Note: the PDK is modified. The flow below ran on ASAP7 with modified .lib files, in which the cells' delays, pin capacitances and power were randomly rescaled. The results are therefore not those of the original ASAP7. The other PDK files (.lef, .gds, wire RC) are unchanged.

<file path="config.mk">
export PLATFORM = asap7
export DESIGN_NAME = sd_kopierer_flat
export DESIGN_NICKNAME = d
export VERILOG_FILES = /design/src/rtl/sd_kopierer_pkg.sv /design/src/rtl/sd_kopierer_if.sv /design/src/rtl/sd_zeitgeber.sv /design/src/rtl/sd_kopierer.sv /design/src/flat_wrapper.sv
export SDC_FILE = /design/constraint.sdc
export NUM_CORES = 1
export LEC_CHECK = 0
export ABC_AREA = 0
export BUFFER_PORTS_ARGS = -buffer_cell BUFx2_ASAP7_75t_R
export CELL_PAD_IN_SITES_DETAIL_PLACEMENT = 0
export CELL_PAD_IN_SITES_GLOBAL_PLACEMENT = 1
export CORE_AREA = 1 1 19.9 20.1
export CORNER = WC
export CTS_CLUSTER_DIAMETER = 8
export DETAILED_ROUTE_END_ITERATION = 7
export DIE_AREA = 0 0 20.9 21.1
export GPL_TIMING_DRIVEN = 0
export PLACE_DENSITY = 0.82
export SKIP_CTS_REPAIR_TIMING = 1
export SYNTH_ARGS = -nofsm -noshare
export SYNTH_HDL_FRONTEND = slang
export SYNTH_SLANG_ARGS = --single-unit
export WC_NLDM_LIB_FILES = /design/modified/asap7sc7p5t_AO_RVT_SS_nldm_211120.lib /design/modified/asap7sc7p5t_INVBUF_RVT_SS_nldm_220122.lib /design/modified/asap7sc7p5t_OA_RVT_SS_nldm_211120.lib /design/modified/asap7sc7p5t_SIMPLE_RVT_SS_nldm_211120.lib /design/modified/asap7sc7p5t_SEQ_RVT_SS_nldm_220123.lib
</file>
<file path="constraint.sdc">
# times in ps, capacitances in fF
create_clock -name clk -period 640 [get_ports clk]
set_clock_uncertainty 5 [all_clocks]
set_input_delay 0 -clock clk [delete_from_list [all_inputs] [get_ports clk]]
set_output_delay 0 -clock clk [all_outputs]
set_load 0.5 [all_outputs]
</file>
<file path="src/rtl/sd_kopierer_pkg.sv">
// Shared types and defaults for the SD-to-RAM bulk copy engine.
package sd_kopierer_pkg;

    localparam int unsigned ANZAHL_BREITE_DEF  = 16;
    localparam int unsigned TIMEOUT_BREITE_DEF = 24;

    typedef enum logic [2:0] {
        StIdle         = 3'd0,
        StSdAnfrage    = 3'd1,
        StSdStart      = 3'd2,
        StSdWarten     = 3'd3,
        StRamSchreiben = 3'd4,
        StSdFreigabe   = 3'd5
    } zustand_e;

    // States that wait on the SD reader and must not hang on a dead card.
    function automatic logic zeitueberwacht(input zustand_e z);
        return z inside {StSdAnfrage, StSdStart, StSdWarten, StSdFreigabe};
    endfunction

endpackage

</file>
<file path="src/rtl/sd_kopierer_if.sv">
// SD reader request/response and RAM write port as seen by the copy engine.
interface sd_kopierer_if;

    logic [31:0] sd_adresse;
    logic        sd_lesen;
    logic [31:0] sd_daten;
    logic        sd_fertig;
    logic        sd_busy;

    logic [31:0] ram_adresse;
    logic [31:0] ram_daten;
    logic        ram_schreiben;
    logic        ram_bereit;

    modport master (
        output sd_adresse, sd_lesen, ram_adresse, ram_daten, ram_schreiben,
        input  sd_daten, sd_fertig, sd_busy, ram_bereit
    );

    modport slave (
        input  sd_adresse, sd_lesen, ram_adresse, ram_daten, ram_schreiben,
        output sd_daten, sd_fertig, sd_busy, ram_bereit
    );

endinterface

</file>
<file path="src/rtl/sd_zeitgeber.sv">
// Clearable saturating wait counter; abgelaufen is high once it reaches all-ones.
module sd_zeitgeber #(
    parameter int unsigned BREITE = 24
) (
    input  logic clk,
    input  logic rst_n,
    input  logic zaehlen,
    input  logic loeschen,
    output logic abgelaufen
);

    logic [BREITE-1:0] zaehler_q;

    assign abgelaufen = &zaehler_q;

    always_ff @(posedge clk or negedge rst_n) begin
        if (!rst_n) begin
            zaehler_q <= '0;
        end else if (loeschen) begin
            zaehler_q <= '0;
        end else if (zaehlen && !abgelaufen) begin
            zaehler_q <= zaehler_q + BREITE'(1);
        end
    end

endmodule

</file>
<file path="src/rtl/sd_kopierer.sv">
// Copies a run of words from the SD word reader into RAM, one read request per word,
// with a per-state timeout so a dead card ends in an error flag instead of a hang.
module sd_kopierer
    import sd_kopierer_pkg::*;
#(
    parameter int unsigned ANZAHL_BREITE  = ANZAHL_BREITE_DEF,
    parameter int unsigned TIMEOUT_BREITE = TIMEOUT_BREITE_DEF
) (
    input  logic                     clk,
    input  logic                     rst_n,
    input  logic                     start,
    input  logic [31:0]              quell_adresse,
    input  logic [31:0]              ziel_adresse,
    input  logic [ANZAHL_BREITE-1:0] anzahl,
    output logic                     busy,
    output logic                     fertig,
    output logic                     fehler,
    sd_kopierer_if.master            bus
);

    zustand_e state_q, state_d;

    logic [31:0]              src_q, src_d;
    logic [31:0]              dst_q, dst_d;
    logic [ANZAHL_BREITE-1:0] rest_q, rest_d;
    logic                     busy_q, busy_d;
    logic                     fertig_q, fertig_d;
    logic                     fehler_q, fehler_d;
    logic [31:0]              sd_adresse_q, sd_adresse_d;
    logic                     sd_lesen_q, sd_lesen_d;
    logic [31:0]              ram_adresse_q, ram_adresse_d;
    logic [31:0]              ram_daten_q, ram_daten_d;
    logic                     ram_schreiben_q, ram_schreiben_d;

    logic sd_frei;
    logic zeit_aktiv;
    logic zeit_ab;
    logic timeout;

    // Reader is idle only once it has also dropped the data-valid of its last sector.
    assign sd_frei    = !bus.sd_busy && !bus.sd_fertig;
    assign zeit_aktiv = zeitueberwacht(state_q);
    assign timeout    = zeit_aktiv && zeit_ab;

    sd_zeitgeber #(
        .BREITE (TIMEOUT_BREITE)
    ) u_zeitgeber (
        .clk        (clk),
        .rst_n      (rst_n),
        .zaehlen    (zeit_aktiv),
        .loeschen   (state_d != state_q),
        .abgelaufen (zeit_ab)
    );

    always_ff @(posedge clk or negedge rst_n) begin
        if (!rst_n) begin
            state_q <= StIdle;
        end else begin
            state_q <= state_d;
        end
    end

    always_comb begin
        state_d = state_q;
        unique case (state_q)
            StIdle: begin
                if (start && (anzahl != '0)) begin
                    state_d = StSdAnfrage;
                end
            end
            StSdAnfrage:    if (sd_frei)        state_d = StSdStart;
            StSdStart:      if (bus.sd_busy)    state_d = StSdWarten;
            StSdWarten:     if (bus.sd_fertig)  state_d = StRamSchreiben;
            StRamSchreiben: if (bus.ram_bereit) state_d = StSdFreigabe;
            StSdFreigabe: begin
                if (sd_frei) begin
                    state_d = (rest_q == '0) ? StIdle : StSdAnfrage;
                end
            end
            default: state_d = StIdle;
        endcase
        if (timeout) begin
            state_d = StIdle;
        end
    end

    always_comb begin
        src_d           = src_q;
        dst_d           = dst_q;
        rest_d          = rest_q;
        busy_d          = busy_q;
        fertig_d        = fertig_q;
        fehler_d        = fehler_q;
        sd_adresse_d    = sd_adresse_q;
        sd_lesen_d      = 1'b0;
        ram_adresse_d   = ram_adresse_q;
        ram_daten_d     = ram_daten_q;
        ram_schreiben_d = ram_schreiben_q;
        unique case (state_q)
            StIdle: begin
                if (start) begin
                    src_d    = quell_adresse;
                    dst_d    = ziel_adresse;
                    rest_d   = anzahl;
                    fehler_d = 1'b0;
                    fertig_d = (anzahl == '0);
                    busy_d   = (anzahl != '0);
                end
            end
            StSdAnfrage: begin
                if (sd_frei) begin
                    sd_adresse_d = src_q;
                    sd_lesen_d   = 1'b1;
                end
            end
            StSdWarten: begin
                if (bus.sd_fertig) begin
                    ram_daten_d     = bus.sd_daten;
                    ram_adresse_d   = dst_q;
                    ram_schreiben_d = 1'b1;
                end
            end
            StRamSchreiben: begin
                if (bus.ram_bereit) begin
                    ram_schreiben_d = 1'b0;
                    src_d           = src_q + 32'd1;
                    dst_d           = dst_q + 32'd1;
                    rest_d          = rest_q - ANZAHL_BREITE'(1);
                end
            end
            StSdFreigabe: begin
                if (sd_frei && (rest_q == '0)) begin
                    fertig_d = 1'b1;
                    busy_d   = 1'b0;
                end
            end
            default: ;
        endcase
        // rest_q is deliberately left as-is so the remaining count is visible after an abort.
        if (timeout) begin
            fehler_d        = 1'b1;
            fertig_d        = 1'b0;
            busy_d          = 1'b0;
            sd_lesen_d      = 1'b0;
            ram_schreiben_d = 1'b0;
        end
    end

    always_ff @(posedge clk or negedge rst_n) begin
        if (!rst_n) begin
            src_q           <= '0;
            dst_q           <= '0;
            rest_q          <= '0;
            busy_q          <= 1'b0;
            fertig_q        <= 1'b0;
            fehler_q        <= 1'b0;
            sd_adresse_q    <= '0;
            sd_lesen_q      <= 1'b0;
            ram_adresse_q   <= '0;
            ram_daten_q     <= '0;
            ram_schreiben_q <= 1'b0;
        end else begin
            src_q           <= src_d;
            dst_q           <= dst_d;
            rest_q          <= rest_d;
            busy_q          <= busy_d;
            fertig_q        <= fertig_d;
            fehler_q        <= fehler_d;
            sd_adresse_q    <= sd_adresse_d;
            sd_lesen_q      <= sd_lesen_d;
            ram_adresse_q   <= ram_adresse_d;
            ram_daten_q     <= ram_daten_d;
            ram_schreiben_q <= ram_schreiben_d;
        end
    end

    assign busy              = busy_q;
    assign fertig            = fertig_q;
    assign fehler            = fehler_q;
    assign bus.sd_adresse    = sd_adresse_q;
    assign bus.sd_lesen      = sd_lesen_q;
    assign bus.ram_adresse   = ram_adresse_q;
    assign bus.ram_daten     = ram_daten_q;
    assign bus.ram_schreiben = ram_schreiben_q;

endmodule

</file>
<file path="src/flat_wrapper.sv">
// flat-port wrapper written by rule: the top's interface ports become plain ports
module sd_kopierer_flat import sd_kopierer_pkg::*;
#(
    parameter int unsigned ANZAHL_BREITE  = ANZAHL_BREITE_DEF,
    parameter int unsigned TIMEOUT_BREITE = TIMEOUT_BREITE_DEF
)
  (clk, rst_n, start, quell_adresse, ziel_adresse, anzahl, busy, fertig, fehler, bus_sd_adresse, bus_sd_lesen, bus_ram_adresse, bus_ram_daten, bus_ram_schreiben, bus_sd_daten, bus_sd_fertig, bus_sd_busy, bus_ram_bereit);
  sd_kopierer_if bus_i ();
  input  logic clk;
  input  logic rst_n;
  input  logic start;
  input  logic [31:0] quell_adresse;
  input  logic [31:0] ziel_adresse;
  input  logic [ANZAHL_BREITE-1:0] anzahl;
  output logic busy;
  output logic fertig;
  output logic fehler;
  output wire logic [$bits(bus_i.sd_adresse)-1:0] bus_sd_adresse;
  output wire logic [$bits(bus_i.sd_lesen)-1:0] bus_sd_lesen;
  output wire logic [$bits(bus_i.ram_adresse)-1:0] bus_ram_adresse;
  output wire logic [$bits(bus_i.ram_daten)-1:0] bus_ram_daten;
  output wire logic [$bits(bus_i.ram_schreiben)-1:0] bus_ram_schreiben;
  input wire logic [$bits(bus_i.sd_daten)-1:0] bus_sd_daten;
  input wire logic [$bits(bus_i.sd_fertig)-1:0] bus_sd_fertig;
  input wire logic [$bits(bus_i.sd_busy)-1:0] bus_sd_busy;
  input wire logic [$bits(bus_i.ram_bereit)-1:0] bus_ram_bereit;
  assign bus_sd_adresse = bus_i.sd_adresse;
  assign bus_sd_lesen = bus_i.sd_lesen;
  assign bus_ram_adresse = bus_i.ram_adresse;
  assign bus_ram_daten = bus_i.ram_daten;
  assign bus_ram_schreiben = bus_i.ram_schreiben;
  assign bus_i.sd_daten = bus_sd_daten;
  assign bus_i.sd_fertig = bus_sd_fertig;
  assign bus_i.sd_busy = bus_sd_busy;
  assign bus_i.ram_bereit = bus_ram_bereit;
  sd_kopierer #(.ANZAHL_BREITE(ANZAHL_BREITE), .TIMEOUT_BREITE(TIMEOUT_BREITE)) u_core (.clk(clk), .rst_n(rst_n), .start(start), .quell_adresse(quell_adresse), .ziel_adresse(ziel_adresse), .anzahl(anzahl), .busy(busy), .fertig(fertig), .fehler(fehler), .bus(bus_i));
endmodule
</file>
<file path="asap7_excerpts/config.mk">
# Excerpt of asap7/config.mk
# The design's config.mk overrides what is set with ?=.
export DONT_USE_CELLS          = *x1p*_ASAP7* *xp*_ASAP7*
export DONT_USE_CELLS          += SDF* ICG*
export PLACE_DENSITY ?= 0.60
export MIN_ROUTING_LAYER       ?= M2
export MIN_CLK_ROUTING_LAYER   ?= M4
export MAX_ROUTING_LAYER       ?= M7
</file>
<file path="asap7_excerpts/tech.lef">
# Excerpt of asap7/lef/asap7_tech_1x_201209.lef
LAYER M1
  TYPE ROUTING ;
  DIRECTION VERTICAL ;
  PITCH 0.036 ;
  WIDTH 0.018 ;
END M1
LAYER M2
  TYPE ROUTING ;
  DIRECTION HORIZONTAL ;
  WIDTH 0.018 ;
  PITCH 0.045 0.036 ;
END M2
LAYER M3
  TYPE ROUTING ;
  DIRECTION VERTICAL ;
  PITCH 0.036 ;
  WIDTH 0.018 ;
END M3
LAYER M4
  TYPE ROUTING ;
  DIRECTION HORIZONTAL ;
  PITCH 0.048 ;
  WIDTH 0.024 ;
END M4
LAYER M5
  TYPE ROUTING ;
  DIRECTION VERTICAL ;
  PITCH 0.048 ;
  WIDTH 0.024 ;
END M5
LAYER M6
  TYPE ROUTING ;
  DIRECTION HORIZONTAL ;
  PITCH 0.064 ;
  WIDTH 0.032 ;
END M6
LAYER M7
  TYPE ROUTING ;
  DIRECTION VERTICAL ;
  PITCH 0.064 ;
  WIDTH 0.032 ;
  TYPE ROUTING ;
  DIRECTION VERTICAL ;
END M7
# Excerpt of asap7/lef/asap7sc7p5t_28_R_1x_220121a.lef
SITE asap7sc7p5t
  CLASS CORE ;
  SIZE 0.054 BY 0.270 ;
END asap7sc7p5t
</file>
<file path="asap7_excerpts/setRC.tcl">
# Excerpt of asap7/setRC.tcl
# kohm/um and fF/um, for estimates until the routed wires are extracted.
set_layer_rc -layer M2 -resistance 4.62311E-02 -capacitance 1.84542E-01
set_layer_rc -layer M3 -resistance 3.63251E-02 -capacitance 1.53955E-01
set_layer_rc -layer M4 -resistance 2.03083E-02 -capacitance 1.89434E-01
set_layer_rc -layer M5 -resistance 1.93005E-02 -capacitance 1.71593E-01
set_layer_rc -layer M6 -resistance 1.18619E-02 -capacitance 1.76146E-01
set_layer_rc -layer M7 -resistance 1.25311E-02 -capacitance 1.47030E-01
set_wire_rc -signal -resistance 3.23151E-02 -capacitance 1.73323E-01
set_wire_rc -clock -resistance 5.13971E-02 -capacitance 1.44549E-01
</file>
<file path="asap7_excerpts/modified/cells.lib">
/* modified .lib: these are not the original PDK's values */
/* Excerpt of the modified library that the flow read. Cells: for some kinds of gate, the type with
   the most total area after synthesis (run 1). It also covers part of the worst setup path after
   synthesis (run 1). Some of that path's arcs have their delay table, with only the index points
   near the path's slews and loads. Of an arc's conditions, only those that set its delay on the
   path are kept. Further tables are examples, with their first few index points only. All files
   have the units and conditions of the first. Other cells, attributes and tables are omitted. */
/* /design/modified/asap7sc7p5t_AO_RVT_SS_nldm_211120.lib (modified) */
library (asap7sc7p5t_AO_RVT_SS_nldm_211120) {
  delay_model : table_lookup;
  capacitive_load_unit (1,ff);
  leakage_power_unit : "1pW";
  time_unit : "1ps";
  voltage_unit : "1V";
  input_threshold_pct_fall : 50;
  input_threshold_pct_rise : 50;
  nom_voltage : 0.63;
  output_threshold_pct_fall : 50;
  output_threshold_pct_rise : 50;
  slew_lower_threshold_pct_fall : 10;
  slew_lower_threshold_pct_rise : 10;
  slew_upper_threshold_pct_fall : 90;
  slew_upper_threshold_pct_rise : 90;
  lu_table_template (delay_template_7x7_x1) {
    variable_1 : input_net_transition;
    variable_2 : total_output_net_capacitance;
  }
  cell (AO21x1_ASAP7_75t_R) {
    area : 0.08748;
    leakage_power () {
      value : 1802.99;
    }
    pin (Y) {
      direction : output;
      function : "(A1 * A2) + (B)";
      max_capacitance : 46.08;
      timing () {
        related_pin : "A1";
        timing_sense : positive_unate;
        timing_type : combinational;
        cell_rise (delay_template_7x7_x1) {
          index_1 ("5, 10");
          index_2 ("0.72, 1.44");
          values ( \
            "18.1525, 22.0152", \
            "19.0814, 22.9464" \
          );
        }
      }
    }
    pin (A1) {
      direction : input;
      capacitance : 0.509361;
    }
    pin (A2) {
      direction : input;
      capacitance : 0.522969;
    }
    pin (B) {
      direction : input;
      capacitance : 0.52385;
    }
  }
}
/* /design/modified/asap7sc7p5t_INVBUF_RVT_SS_nldm_220122.lib (modified) */
library (asap7sc7p5t_INVBUF_RVT_SS_nldm_211120) {
  lu_table_template (delay_template_7x7_x1) {
    variable_1 : input_net_transition;
    variable_2 : total_output_net_capacitance;
  }
  power_lut_template (power_template_7x7_x1) {
    variable_1 : input_transition_time;
    variable_2 : total_output_net_capacitance;
  }
  cell (BUFx2_ASAP7_75t_R) {
    area : 0.0729;
    leakage_power () {
      value : 2885.43;
    }
    pin (Y) {
      direction : output;
      function : "A";
      max_capacitance : 92.16;
      timing () {
        related_pin : "A";
        timing_sense : positive_unate;
        timing_type : combinational;
        cell_fall (delay_template_7x7_x1) {
          index_1 ("10, 20");
          index_2 ("2.88, 5.76");
          values ( \
            "19.3654, 23.8746", \
            "21.436, 25.9391" \
          );
        }
      }
      internal_power () {
        related_pin : "A";
        rise_power (power_template_7x7_x1) {
          index_1 ("5, 10");
          index_2 ("1.44, 2.88, 5.76");
          values ( \
            "0.119133, 0.124559, 0.128805", \
            "0.117486, 0.12273, 0.127022" \
          );
        }
      }
    }
    pin (A) {
      direction : input;
      capacitance : 0.541955;
    }
  }
  cell (INVx1_ASAP7_75t_R) {
    area : 0.04374;
    leakage_power () {
      value : 905.162;
    }
    pin (Y) {
      direction : output;
      function : "!A";
      max_capacitance : 46.08;
      timing () {
        related_pin : "A";
        timing_sense : negative_unate;
        timing_type : combinational;
        cell_rise (delay_template_7x7_x1) {
          index_1 ("5, 10");
          index_2 ("0.72, 1.44, 2.88");
          values ( \
            "6.65714, 9.79761, 15.9987", \
            "7.84269, 11.0048, 17.213" \
          );
        }
      }
    }
    pin (A) {
      direction : input;
      capacitance : 0.61928;
    }
  }
}
/* /design/modified/asap7sc7p5t_OA_RVT_SS_nldm_211120.lib (modified) */
library (asap7sc7p5t_OA_RVT_SS_nldm_211120) {
  lu_table_template (delay_template_7x7_x1) {
    variable_1 : input_net_transition;
    variable_2 : total_output_net_capacitance;
  }
  power_lut_template (power_template_7x7_x1) {
    variable_1 : input_transition_time;
    variable_2 : total_output_net_capacitance;
  }
  cell (OA21x2_ASAP7_75t_R) {
    area : 0.10206;
    leakage_power () {
      value : 4192.74;
    }
    pin (Y) {
      direction : output;
      function : "(A1 * B) + (A2 * B)";
      max_capacitance : 92.16;
      timing () {
        related_pin : "A1";
        timing_sense : positive_unate;
        timing_type : combinational;
        cell_rise (delay_template_7x7_x1) {
          index_1 ("5, 10");
          index_2 ("1.44, 2.88");
          values ( \
            "22.346, 26.6396", \
            "23.479, 27.7786" \
          );
        }
      }
      internal_power () {
        related_pin : "B";
        when : "(!A1 * A2)";
        rise_power (power_template_7x7_x1) {
          index_1 ("5, 10");
          index_2 ("1.44, 2.88");
          values ( \
            "0.0770862, 0.0804726", \
            "0.0760077, 0.0792747" \
          );
        }
      }
    }
    pin (A1) {
      direction : input;
      capacitance : 0.420664;
    }
    pin (A2) {
      direction : input;
      capacitance : 0.445198;
    }
    pin (B) {
      direction : input;
      capacitance : 0.435919;
    }
  }
}
/* /design/modified/asap7sc7p5t_SIMPLE_RVT_SS_nldm_211120.lib (modified) */
library (asap7sc7p5t_SIMPLE_RVT_SS_nldm_211120) {
  lu_table_template (delay_template_7x7_x1) {
    variable_1 : input_net_transition;
    variable_2 : total_output_net_capacitance;
  }
  cell (AND2x2_ASAP7_75t_R) {
    area : 0.08748;
    leakage_power () {
      value : 2687.57;
    }
    pin (Y) {
      direction : output;
      function : "(A * B)";
      max_capacitance : 92.16;
    }
    pin (A) {
      direction : input;
      capacitance : 0.326672;
    }
    pin (B) {
      direction : input;
      capacitance : 0.357983;
    }
  }
  cell (AND3x1_ASAP7_75t_R) {
    area : 0.08748;
    pin (Y) {
      direction : output;
      function : "(A * B * C)";
      max_capacitance : 46.08;
      timing () {
        related_pin : "C";
        timing_sense : positive_unate;
        timing_type : combinational;
        cell_rise (delay_template_7x7_x1) {
          index_1 ("5, 10");
          index_2 ("0.72, 1.44, 2.88");
          values ( \
            "23.2336, 27.2448, 34.221", \
            "24.0585, 28.0687, 35.0365" \
          );
        }
      }
    }
    pin (A) {
      direction : input;
      capacitance : 0.400528;
    }
    pin (B) {
      direction : input;
      capacitance : 0.373127;
    }
    pin (C) {
      direction : input;
      capacitance : 0.37255;
    }
  }
  cell (NAND2x1_ASAP7_75t_R) {
    area : 0.08748;
    leakage_power () {
      value : 948.507;
    }
    pin (Y) {
      direction : output;
      function : "(!A) + (!B)";
      max_capacitance : 46.08;
      timing () {
        related_pin : "A";
        timing_sense : negative_unate;
        timing_type : combinational;
        cell_rise (delay_template_7x7_x1) {
          index_1 ("5, 10");
          index_2 ("0.72, 1.44");
          values ( \
            "14.4924, 19.0877", \
            "16.0842, 20.719" \
          );
        }
      }
    }
    pin (A) {
      direction : input;
      capacitance : 0.739919;
    }
    pin (B) {
      direction : input;
      capacitance : 0.739555;
    }
  }
  cell (NOR2x1_ASAP7_75t_R) {
    area : 0.08748;
    leakage_power () {
      value : 1217.28;
    }
    pin (Y) {
      direction : output;
      function : "(!A * !B)";
      max_capacitance : 46.08;
      timing () {
        related_pin : "A";
        timing_sense : negative_unate;
        timing_type : combinational;
        cell_rise (delay_template_7x7_x1) {
          index_1 ("5, 10, 20");
          index_2 ("0.72, 1.44");
          values ( \
            "8.92461, 11.9007", \
            "9.96915, 12.9673", \
            "11.7774, 14.798" \
          );
        }
      }
    }
    pin (A) {
      direction : input;
      capacitance : 0.911999;
    }
    pin (B) {
      direction : input;
      capacitance : 0.926984;
    }
  }
  cell (OR2x2_ASAP7_75t_R) {
    area : 0.08748;
    pin (Y) {
      direction : output;
      function : "(A) + (B)";
      max_capacitance : 92.16;
      timing () {
        related_pin : "A";
        timing_sense : positive_unate;
        timing_type : combinational;
        cell_fall (delay_template_7x7_x1) {
          index_1 ("20, 40");
          index_2 ("1.44, 2.88");
          values ( \
            "24.8294, 28.129", \
            "27.8985, 31.1771" \
          );
        }
      }
    }
    pin (A) {
      direction : input;
      capacitance : 0.439922;
    }
    pin (B) {
      direction : input;
      capacitance : 0.452744;
    }
  }
  cell (OR3x1_ASAP7_75t_R) {
    area : 0.08748;
    leakage_power () {
      value : 1886.73;
    }
    pin (Y) {
      direction : output;
      function : "(A) + (B) + (C)";
      max_capacitance : 46.08;
    }
    pin (A) {
      direction : input;
      capacitance : 0.510736;
    }
    pin (B) {
      direction : input;
      capacitance : 0.47514;
    }
    pin (C) {
      direction : input;
      capacitance : 0.475624;
    }
  }
  cell (TIEHIx1_ASAP7_75t_R) {
    area : 0.04374;
    leakage_power () {
      value : 1.03824;
    }
    pin (H) {
      direction : output;
      function : "1";
    }
  }
  cell (XOR2x2_ASAP7_75t_R) {
    area : 0.16038;
    leakage_power () {
      value : 2995.29;
    }
    pin (Y) {
      direction : output;
      function : "(A * !B) + (!A * B)";
      max_capacitance : 92.16;
      timing () {
        related_pin : "B";
        timing_sense : negative_unate;
        timing_type : combinational;
        when : "A";
        cell_rise (delay_template_7x7_x1) {
          index_1 ("20, 40, 80");
          index_2 ("1.44, 2.88, 5.76");
          values ( \
            "34.1067, 37.9359, 44.5277", \
            "38.3573, 42.1759, 48.7788", \
            "44.6963, 48.5053, 55.1196" \
          );
        }
      }
    }
    pin (A) {
      direction : input;
      capacitance : 0.677804;
    }
    pin (B) {
      direction : input;
      capacitance : 0.720925;
    }
  }
}
/* /design/modified/asap7sc7p5t_SEQ_RVT_SS_nldm_220123.lib (modified) */
library (asap7sc7p5t_SEQ_RVT_SS_nldm_220123) {
  lu_table_template (delay_template_7x7) {
    variable_1 : input_net_transition;
    variable_2 : total_output_net_capacitance;
  }
  power_lut_template (passive_power_template_7x1) {
    variable_1 : input_transition_time;
  }
  cell (DFFASRHQNx1_ASAP7_75t_R) {
    area : 0.37908;
    leakage_power () {
      value : 3684.04;
    }
    pin (QN) {
      direction : output;
      function : "IQN";
      max_capacitance : 46.08;
      timing () {
        related_pin : "CLK";
        timing_sense : non_unate;
        timing_type : rising_edge;
        cell_fall (delay_template_7x7) {
          index_1 ("5, 10");
          index_2 ("2.88, 5.76");
          values ( \
            "74.8037, 89.5997", \
            "76.14, 90.9259" \
          );
        }
      }
    }
    pin (CLK) {
      direction : input;
      capacitance : 0.342846;
      internal_power () {
        when : "(!D * !RESETN * !SETN * !QN)";
        rise_power (passive_power_template_7x1) {
          index_1 ("5, 10");
          values ( \
            "0.154956, 0.153808" \
          );
        }
      }
    }
    pin (D) {
      direction : input;
      capacitance : 0.416971;
    }
    pin (RESETN) {
      direction : input;
      capacitance : 0.55618;
    }
    pin (SETN) {
      direction : input;
      capacitance : 0.810864;
    }
    ff (IQN,IQNN) {
      clear : "!SETN";
      clocked_on : "CLK";
      next_state : "!D";
      preset : "!RESETN";
    }
  }
}
</file>
(results with the modified .lib)
# Use of the excerpt's cells after synthesis (run 1)
# synth_cell_usage
cell,n,total_area_um2
DFFASRHQNx1,208,78.849
BUFx2,183,13.341
OA21x2,106,10.818
AO21x1,101,8.835
NAND2x1,82,7.173
OR3x1,81,7.086
INVx1,138,6.036
AND2x2,42,3.674
AND3x1,28,2.449
XOR2x2,12,1.925
OR2x2,19,1.662
NOR2x1,14,1.225
TIEHIx1,1,0.044
other types (20),233,29.058
all cells,1248,172.175

# Worst setup path after synthesis (run 1), arc by arc
# Ideal clock, no wire load.
# synth_launch
kind,flip-flop to flip-flop
launch_clock_arrival_ps,0.0
# synth_path_arcs
cell,pins,edges,input_transition_ps,fanout,load_cap_fF,arc_delay_ps,t_out_ps
DFFASRHQNx1,CLK->QN,rise->fall,0.0,5,3.05,74.3,74.3
OR4x1,A->Y,fall->fall,44.4,5,3.46,49.2,123.5
OR2x2,A->Y,fall->fall,31.3,3,1.50,26.7,150.2
BUFx2,A->Y,fall->fall,11.4,10,5.01,23.0,173.2
OR4x1,B->Y,fall->fall,18.2,5,2.59,44.3,217.5
OR5x1,E->Y,fall->fall,26.1,3,2.24,55.4,272.9
XOR2x2,B->Y,fall->rise,26.7,1,0.37,32.7,305.6
AND3x1,C->Y,rise->rise,8.2,1,0.54,22.8,328.4
BUFx2,A->Y,rise->rise,12.1,1,0.42,13.3,341.7
# synth_path_end
t_arrival_ps,341.7
t_required_ps,612.2
path_slack_ps,270.5

(results with the modified .lib)
==> key figures, run 1 <==
Run status
  • Run status: finished, violations left
  • Violations in the final reports: negative hold slack

Synthesis
  • Number of warnings printed during yosys synthesis: 1
  • Top cell type's share of synthesized area: 45.8%
  • Synthesized-area fraction occupied by xor and xnor cells: 1.31%
  • Number of register bits inferred by synthesis: 208
  • Average footprint of a synthesized cell: ~0.14 um2
  • Arithmetic-cell share of the synthesized area counting full adders, half adders and majority gates: 0%
  • Post-synthesis cell type with the largest combined area: DFFASRHQNx1
  • Gate Count Post-Synth: 1248
  • Post-synthesis sequential area ratio: 45.8%
  • Netlist area before placement: between 150 and 200 um2
  • Number of library cell types mapped by synthesis: 33
  • Async SR Flop Fraction: 100%
  • Largest family of logic cells by synthesized area: compound AO/OA/AOI/OAI gates
  • Cell types occupying the most area after synthesis: DFFASRHQNx1 46%, BUFx2 7.7%, OA21x2 6.3%
  • Primary flip-flop cell chosen by synthesis mapping: DFFASRHQNx1
  • Area fraction in compound gates after synthesis: 22.8%
  • Share of synthesized cell area in and, or, nand and nor gates: 18.8%

Floorplan
  • Floorplan core area: 356 um2
  • Starting Density: 48.3%
  • Chip height: 21.1 um
  • Number of top-level pins: about 220
  • Overall die area: approximately 440 um2
  • Die W: approximately 21 um
  • FP Rows: 70

Global route
  • Congestion Overflow GR: 0
  • Vias in the first global route: 12000
  • Most used routing layer: M2
  • Fraction of M3 tracks used by global routing: ~23%
  • Routing usage on M2: about 29%
  • Largest net degree at the start of global routing: 85
  • Overall global routing resource usage: 11.8%
  • GR M4 Demand/Resource: 3.26%
  • First-pass GRT wire length: 6.64 mm

Place
  • Input/output buffers: 218
  • Setup slack at placement: 251 ps
  • HPWL after DPL: 3.28 mm
  • Routability congestion estimate: 0.589
  • Area after DPL: 202 um2

Power
  • Sw frac: around two fifths
  • Total power of the final layout: 0.00141 W
  • Power spent charging and discharging nets: ~0.00059 W
  • Leakage power figure: about 3300 nW
  • Logic pwr share: 52.7%
  • Part of the total power dissipated in the clock network: 15.4%
  • Power share of the sequential group: 32.0%
  • Power density over cell area: 5980 nW/um2
  • Total internal power: 0.000816 W
  • Worst vdd ir: 2210 uV

Final layout
  • Most common cell after layout, fill and taps aside: BUFx2
  • Fillers: 1994
  • Area of all placed cells without fillers: 235 um2
  • Number of nets at the end of the flow: 2192
  • Multi-input gate area in the final layout: roughly 74 um2
  • Total area of sequential cells: 78.8 um2
  • Count of antenna diodes in the layout: 0
  • Share of cells above drive strength 1: 48.9%
  • Commonest cells after routing, fill and taps aside: 777 x BUFx2, 208 x DFFASRHQNx1, 208 x TIEHIx1, 138 x INVx1, 106 x OA21x2
  • Layout Area Growth over Synthesis: 36.7%

Run
  • Number of max-cap violations: 0

STA
  • Max frequency: 2390 MHz
  • Post-route setup slack: 222 ps
  • Worst Max-Slew Pin Slew: roughly 210 ps
  • Fin crit share: 65.2%
  • Fin. max-slew vios: 0
  • Final Hold Fails: 54
  • Worst-case hold slack: -19.8 ps
  • Rel. slew slack: 35.1%
  • Setup repair after global routing missed its margin: no
  • Final number of setup-violating endpoints: 0
  • Setup Total Neg Slack: 0 ps
  • Min cycle time layout: between 400 and 500 ps

Worst hold path
  • Terminating pin of the worst hold path: u_core.dst_q[16]
  • Path category of the worst min-delay check: input port to register
  • Cell count of the worst hold path: 4
  • Hold wc startpoint: ziel_adresse[16]

Setup path
  • Endpoint type of the worst setup path: register
  • Arrival time worst endpoint: 463 ps
  • Worst reg2reg path depth: 10
  • Register-to-register setup slack: 222 ps
  • CP startpoint kind: register
  • Worst flop-to-flop path endpoint: u_core.dst_q[8]
  • Critical path peak fanout: 10
  • Type of the setup path with the least slack: register to register
  • Worst Path Required: slightly below 700 ps
  • R2r startpoint: u_core.state_q[0]

Route
  • Antenna-violating nets left: 0
  • Initial drt markers: 307
  • Vias post-DR: 15100
  • Count of TritonRoute iterations in the first routing pass: 4
  • Post-Route WL: 4.78 mm
  • Post-DR wirelength/cell: 2.14 um
  • Remaining design rule violation count: 0
  • Routed via count divided by cell count: 6.78

Clock tree
  • Master cell of the clock root buffer: BUFx4
  • Inserted Clock Buffers: 24
  • Clock Pin Slew Worst Setup and Hold Paths: 13 ps
  • CTS H-tree depth: 1
  • Max Buffers Root-to-Sink: 3
  • Clk sinks: 208
  • TritonCTS clock tree: built
  • Clock Latency Late Sink: 77 ps
[synthesized netlist by cell type, types with 19 or more instances]
master,count
AND2x2,42
AO21x1,101
OR4x1,37
OR2x2,19
BUFx2,183
OAI21x1,48
OA21x2,106
OR3x1,81
AND4x1,20
AND3x1,28
INVx1,138
DFFASRHQNx1,208
AOI22x1,44
NAND2x1,82
[per-layer routing]
| layer | up-vias | wire length (um) |
|---|---|---|
| M6 | 0 | 0 |
| M2 | 8234 | 1640 |
| M7 | - | 0 |
| M5 | 2 | 200 |
| M4 | 199 | 569 |
| M1 | 5613 | - |
| M3 | 1065 | 2360 |
[stage by stage]
| step | utilization [%] | hold slack [ps] | cells |
|---|---|---|---|
| final | 66.1 | -19.8 | 2228 |
| after global placement | 56.5 | 16.2 | 1813 |
| after detailed placement | 56.7 | 7.39 | 1815 |
| after CTS | 58.4 | -75.5 | 1855 |
| after global routing | 66.1 | -24.4 | 2228 |
| after floorplan | - | -25.3 | 1455 |
[area by class of cell]
type / count / area share (%)
flip-flops and latches: 208 / 33.5
multi-input cells: 717 / 31.4
repair buffers: 593 / 18.7
plain buffers: 184 / 5.71
tie cells: 208 / 3.87
inverters: 138 / 2.56
clock buffers: 38 / 2.50
well taps: 140 / 1.73
clock inverters: 2 / 0.0620
[power by group through the flow]
stage          logic [W]  clock network [W]  registers, W
3_5_place_dp    0.000630                  0      0.000449
5_1_grt         0.000781           0.000228      0.000457
2_1_floorplan   0.000458                  0      0.000430
4_1_cts         0.000633           0.000218      0.000447
6_report        0.000741           0.000216      0.000450
3_3_place_gp    0.000623                  0      0.000448
[worst max path at each step]
stage	startpoint	endpoint	slack (ps)
final	u_core.state_q[0]	u_core.dst_q[8]	222
after global routing	u_core.state_q[0]	u_core.dst_q[8]	214
after CTS	u_core.state_q[0]	u_core.rest_q[15]	247
after detailed placement	u_core.state_q[0]	u_core.rest_q[15]	251
after global placement	u_core.src_q[0]	u_core.src_q[26]	252
after floorplan	u_core.u_zeitgeber.zaehler_q[0]	u_core.u_zeitgeber.zaehler_q[19]	270
[state kept, by name, summed over array words and instances (netlist names)]
signal and flops:
u_core.bus.ram_adresse 32, u_core.bus.ram_daten 32, u_core.bus.sd_adresse 32, u_core.dst_q 32, u_core.src_q 32, u_core.u_zeitgeber.zaehler_q 24
u_core.rest_q 16, u_core.state_q 3, u_core.bus.ram_schreiben 1, u_core.bus.sd_lesen 1, u_core.busy 1, u_core.fehler 1
u_core.fertig 1
[worst max-delay path, stage by stage, from the launching register on]
cell and delay [ps]:
DFFASRHQNx1 93, AND2x2 34, BUFx2 28, NAND2x1 43, BUFx2 39, BUFx2 37
BUFx2 41, AOI21x1 16, BUFx2 18, AOI22x1 13, BUFx2 16
[cell families (layout without fill, tap and decap cells)]
family	Yosys count	in the layout
xor+xnor	14	14
other cells	1	208
buf+inv	322	955
compound gates	356	356
simple gates	347	347
flops	208	208
No activity file was read; power rests on OpenSTA's default activity.
==> inputs of run 2 (changes only) <==
CORE_AREA = 1 1 21.6 21.8   (was 1 1 19.9 20.1)
DIE_AREA = 0 0 22.6 22.8   (was 0 0 20.9 21.1)
PLACE_DENSITY = 0.74   (was 0.82)
clock period = 338 ps   (was 640 ps; I/O delays follow)
(results with the modified .lib)
==> run 2 against run 1 <==
The run ends with negative hold slack, negative setup slack unresolved. Largest cell class unchanged. Critical path type unchanged. Core utilization decreased by 8.5 points. Hold slack got worse by 12 ps. Sequential power increased by 84%.
==> key figures, run 2 (same netlist as run 1, synthesis figures left out) <==
STA
  • Setup repair after global routing missed its margin: yes
  • Post-route setup slack: -18.8 ps
  • Min cycle time layout: roughly 360 ps
  • Final number of setup-violating endpoints: 31
  • Fin. max-slew vios: 0
  • Rel. slew slack: 27.2%
  • Worst Max-Slew Pin Slew: around 230 ps
  • Final Hold Fails: 32
  • Setup Total Neg Slack: -368 ps
  • Max frequency: 2800 MHz
  • Fin crit share: 106%
  • Worst-case hold slack: -31.4 ps

Clock tree
  • Max Buffers Root-to-Sink: 3
  • Clock Pin Slew Worst Setup and Hold Paths: 13 ps
  • Clock Latency Late Sink: slightly below 80 ps
  • Master cell of the clock root buffer: BUFx4
  • CTS H-tree depth: 1
  • TritonCTS clock tree: built
  • Clk sinks: 208
  • Inserted Clock Buffers: 25

Global route
  • Congestion Overflow GR: 0
  • Overall global routing resource usage: approximately a tenth
  • Vias in the first global route: approximately 12000
  • Largest net degree at the start of global routing: 76
  • First-pass GRT wire length: 6.85 mm

Setup path
  • Worst reg2reg path depth: 9
  • Arrival time worst endpoint: around 420 ps
  • Source of the critical timing path: u_core.u_zeitgeber.zaehler_q[2]
  • Type of the setup path with the least slack: register to register
  • Critical path peak fanout: 10
  • Worst Path Required: 401 ps
  • Endpoint type of the worst setup path: register
  • CP startpoint kind: register
  • Worst flop-to-flop path endpoint: u_core.u_zeitgeber.zaehler_q[22]
  • Register-to-register setup slack: -19 ps
  • R2r startpoint: u_core.u_zeitgeber.zaehler_q[2]

Power
  • Part of the total power dissipated in the clock network: between 10% and 20%
  • Power spent charging and discharging nets: around 0.0011 W
  • Total internal power: around 0.0015 W
  • Power density over cell area: around 11000 nW/um2
  • Worst vdd ir: around 4400 uV
  • Power share of the sequential group: a little under a third
  • Logic pwr share: a little over half
  • Sw frac: around two fifths
  • Leakage power figure: around 3500 nW

Route
  • Count of TritonRoute iterations in the first routing pass: 4
  • Post-DR wirelength/cell: 2.14 um
  • Antenna-violating nets left: 0
  • Vias post-DR: 15400
  • Initial drt markers: between 200 and 300
  • Post-Route WL: about 5 mm
  • Remaining design rule violation count: 0
  • Routed via count divided by cell count: ~6.7

Run
  • Number of max-cap violations: 0

Final layout
  • Number of nets at the end of the flow: between 2000 and 2500
  • Commonest cells after routing, fill and taps aside: 809 x BUFx2, 208 x DFFASRHQNx1, 208 x TIEHIx1, 138 x INVx1, 106 x OA21x2
  • Layout Area Growth over Synthesis: 41.1%
  • Share of cells above drive strength 1: 51.1%
  • Count of antenna diodes in the layout: 0
  • Fillers: 2316
  • Most common cell after layout, fill and taps aside: BUFx2

Run status
  • Violations in the final reports: negative hold slack, negative setup slack
  • Run status: finished, violations left

Worst hold path
  • Hold wc startpoint: anzahl[12]
  • Path category of the worst min-delay check: input port to register
  • Cell count of the worst hold path: 5
  • Terminating pin of the worst hold path: u_core.rest_q[12]

Floorplan
  • Overall die area: 515 um2
  • Starting Density: 40.8%
  • FP Rows: 76
  • Floorplan core area: 422 um2
  • Number of top-level pins: between 200 and 250
  • Chip height: 22.8 um
  • Die W: 22.6 um

Place
  • Input/output buffers: 218
  • Routability congestion estimate: 0.573
  • HPWL after DPL: 3.42 mm
==> run 2: cell types whose count changed in the layout (fill, tap and decap cells not counted), moves of 2 or more <==
cell | before | now
OR2x6 | 0 | 2
NAND2x2 | 0 | 2
OR2x2 | 19 | 17
BUFx6f | 0 | 5
AND3x2 | 0 | 2
AND3x1 | 28 | 26
BUFx3 | 5 | 43
BUFx4f | 2 | 6
BUFx2 | 777 | 809
INVx3 | 2 | 0
NAND2x1 | 82 | 80
==> run 2: through the flow <==
step           cells  power (W)  setup slack (ps)  cell area, um2  util, %
2_1_floorplan   1455    0.00169             -21.0             182        -
4_1_cts         1868    0.00246             -54.6             209     49.5
6_report        2317    0.00265             -18.8             243     57.5
5_1_grt         2317    0.00277             -24.8             243     57.5
3_5_place_dp    1827    0.00206             -49.7             203     48.1
3_3_place_gp    1825    0.00205             -50.9             202     47.9
==> run 2: critical path, cell delays in order, from the launching register on <==
cell         delay [ps]
DFFASRHQNx1          71
OR4x1                50
OR2x2                28
BUFx3                15
OR5x1                53
OA211x2              45
OR2x6                29
BUFx6f               18
AND3x1               16
BUFx2                15
==> run 2: how the worst max path moves through the flow <==
stage,end,slack (ps),cells past startpoint
3_5_place_dp,u_core.rest_q[11],-50,9
4_1_cts,u_core.dst_q[24],-55,9
5_1_grt,u_core.u_zeitgeber.zaehler_q[18],-25,9
2_1_floorplan,u_core.u_zeitgeber.zaehler_q[19],-21,8
3_3_place_gp,u_core.rest_q[15],-51,9
6_report,u_core.u_zeitgeber.zaehler_q[22],-19,9
==> run 2: area by class of cell <==
cell class	instances	area (um2)	share of cell area (%)
Inverter	138	6.04	2.48
Sequential cell	208	78.8	32.5
Multi-Input combinational cell	717	74.5	30.7
Buffer	168	13.2	5.44
Clock buffer	41	5.80	2.39
Tap cell	152	4.43	1.82
Tie cell	208	9.10	3.74
Timing Repair Buffer	685	51.0	21.0
==> run 2: power groups by stage <==
stage	Sequential (W)	Clock, W	Combinational, W
after floorplan	0.000814	0	0.000879
after global placement	0.000850	0	0.00120
after detailed placement	0.000850	0	0.00121
after CTS	0.000847	0.000404	0.00121
after global routing	0.000840	0.000424	0.00150
final	0.000827	0.000396	0.00142
==> run 2: per-layer routing <==
layer	share of wire (%)	vias up	wire, um	global-route usage, %
M7	0	-	0	0
M6	0	0	0	0
M5	4.1	0	204	3.80
M4	9.3	185	462	2.64
M3	49	941	2420	20.1
M2	38	8521	1870	25.4
M1	-	5766	-	-
==> inputs of run 3 (changes only) <==
CORE_AREA = 1 1 19.7 19.9   (was 1 1 21.6 21.8)
CTS_BUF_LIST = BUFx8_ASAP7_75t_R   (was default)
DIE_AREA = 0 0 20.7 20.9   (was 0 0 22.6 22.8)
PLACE_DENSITY = 0.84   (was 0.74)
clock period = 463 ps   (was 338 ps; I/O delays follow)
(results with the modified .lib)
==> run 3 against run 2 <==
The flow now finishes without violations. Worst setup slack better by 71 ps. First-iteration DRC count grew 15%. Design area is 5.0% lower. Non-clock buffer count down 123. Count of clock-buffer cells in the layout decreased by 16. Critical path depth increased by 1. Routed wire length down 5.0%. Power decreased by 30%. Global-route usage up 1.5 points. Register-to-register slack improved by 71 ps. Critical path type unchanged.
==> key figures, run 3 (same netlist as run 1, synthesis figures left out) <==
Clock tree
  • Master cell of the clock root buffer: BUFx8
  • Clock Latency Late Sink: 64 ps
  • Max Buffers Root-to-Sink: 3
  • Clk sinks: 208
  • Clock Pin Slew Worst Setup and Hold Paths: 14 ps
  • Inserted Clock Buffers: 24
  • TritonCTS clock tree: built
  • CTS H-tree depth: 1

Route
  • Count of TritonRoute iterations in the first routing pass: 4
  • Vias post-DR: 15100
  • Post-DR wirelength/cell: 2.16 um
  • Post-Route WL: 4.71 mm
  • Routed via count divided by cell count: 6.92
  • Initial drt markers: between 300 and 400
  • Remaining design rule violation count: 0
  • Antenna-violating nets left: 0

Worst hold path
  • Path category of the worst min-delay check: input port to register
  • Terminating pin of the worst hold path: u_core.rest_q[3]
  • Cell count of the worst hold path: 6
  • Hold wc startpoint: anzahl[3]

STA
  • Final number of setup-violating endpoints: 0
  • Max frequency: 2430 MHz
  • Final Hold Fails: 0
  • Fin. max-slew vios: 0
  • Setup Total Neg Slack: 0 ps
  • Worst-case hold slack: between 1 and 1.5 ps
  • Min cycle time layout: 411 ps
  • Fin crit share: 88.8%
  • Setup repair after global routing missed its margin: no
  • Worst Max-Slew Pin Slew: 216 ps
  • Rel. slew slack: 32.5%

Setup path
  • Worst flop-to-flop path endpoint: u_core.dst_q[6]
  • Cell at the slowest stage of the critical path: DFFASRHQNx1
  • Worst-path cell chain: AND2x2 -> BUFx2 -> AND2x2 -> BUFx2 -> BUFx2 -> BUFx2 -> OAI22x1 -> BUFx2 -> AOI22x1 -> BUFx2
  • R2r startpoint: u_core.state_q[0]
  • Endpoint type of the worst setup path: register
  • Worst Path Required: around 500 ps
  • Type of the setup path with the least slack: register to register
  • Library cell appearing most often on the critical path: BUFx2
  • Arrival time worst endpoint: 446 ps
  • Stage delay of the slowest cell on the critical path: between 80 and 90 ps
  • Critical path peak fanout: 10
  • Register-to-register setup slack: 52 ps
  • CP startpoint kind: register
  • Worst reg2reg path depth: 10

Power
  • Power density over cell area: 8060 nW/um2
  • Sw frac: 42.8%
  • Leakage power figure: ~3200 nW
  • Power share of the sequential group: 33.3%
  • Total internal power: 0.00106 W
  • Power spent charging and discharging nets: 0.000796 W
  • Worst vdd ir: 2690 uV
  • Part of the total power dissipated in the clock network: roughly 14%
  • Logic pwr share: a little over half

Floorplan
  • Overall die area: 433 um2
  • Die W: 20.7 um
  • Number of top-level pins: 219
  • Chip height: 20.9 um
  • FP Rows: 69
  • Starting Density: roughly 50%
  • Floorplan core area: ~350 um2

Final layout
  • Number of nets at the end of the flow: 2145
  • Final cell utilization of the core: ~67%
  • Most common cell after layout, fill and taps aside: BUFx2
  • Count of antenna diodes in the layout: 0
  • Share of cells above drive strength 1: a little under half
  • Commonest cells after routing, fill and taps aside: 726 x BUFx2, 208 x DFFASRHQNx1, 208 x TIEHIx1, 150 x INVx1, 106 x OA21x2
  • Layout Area Growth over Synthesis: 34.1%
  • Fillers: 1884

Global route
  • Congestion Overflow GR: 0
  • Largest net degree at the start of global routing: 78
  • Overall global routing resource usage: 12.0%
  • Vias in the first global route: 12100
  • First-pass GRT wire length: 6.59 mm

Run
  • Number of max-cap violations: 0

Place
  • HPWL after DPL: 3.23 mm
  • Input/output buffers: 218
  • Routability congestion estimate: ~0.59

Run status
  • Run status: finished, final reports clean
[run 3: cell types whose count changed in the layout (fill, tap and decap cells not counted), sizes merged]
cell | previous run | this run
BUF | 894 | 755
INV | 138 | 153
[run 3: area by class of cell]
type	count	area (um2)	area share (%)
Sequential cell	208	78.8	34.1
Tie cell	208	9.10	3.94
Multi-Input combinational cell	717	73.8	32.0
Clock buffer	25	4.37	1.89
Buffer	184	13.4	5.82
Tap cell	138	4.02	1.74
Clock inverter	15	0.700	0.303
Inverter	138	6.04	2.61
Timing Repair Buffer	546	40.6	17.6
[run 3: critical path: cells and delay by family, from the launching register on]
family | cells | cell delay (ps)
flip-flops | 1 | 89
AO/OA/AOI/OAI | 2 | 33
buffers and inverters | 6 | 185
AND/OR/NAND/NOR | 2 | 70
[run 3: metrics by stage]
step | std cells | worst slack (ps) | area [um2] | total power, W
floorplan | 1455 | 93.5 | 181 | 0.00123
global placement | 1811 | 74.6 | 201 | 0.00148
detailed placement | 1813 | 73.8 | 202 | 0.00149
CTS | 1853 | 70.8 | 207 | 0.00175
global route | 2179 | 39.0 | 231 | 0.00194
finish | 2179 | 51.8 | 231 | 0.00186
[run 3: worst max path at each step]
stage / cells past startpoint / startpoint / end / slack [ps]
floorplan: 8 / u_core.u_zeitgeber.zaehler_q[0] / u_core.u_zeitgeber.zaehler_q[19] / 93
detailed placement: 8 / u_core.src_q[0] / u_core.src_q[26] / 74
finish: 10 / u_core.state_q[0] / u_core.dst_q[6] / 52
global route: 10 / u_core.state_q[0] / u_core.dst_q[31] / 39
global placement: 8 / u_core.src_q[0] / u_core.src_q[26] / 75
CTS: 8 / u_core.src_q[0] / u_core.src_q[26] / 71
[run 3: power by group through the flow]
stage          clock [W]  combinational, W  sequential (W)
6_report        0.000261          0.000981        0.000620
5_1_grt         0.000278           0.00103        0.000630
4_1_cts         0.000263          0.000872        0.000617
3_5_place_dp           0          0.000867        0.000619
3_3_place_gp           0          0.000859        0.000619
2_1_floorplan          0          0.000633        0.000594
[run 3: routing by layer]
metal,GRT usage (%),up-vias,routed length [um]
M2,28.7,8228,1630
M7,0,-,0
M1,-,5518,-
M6,0,0,0
M4,2.90,201,581
M5,3.50,0,178
M3,23.9,1138,2330
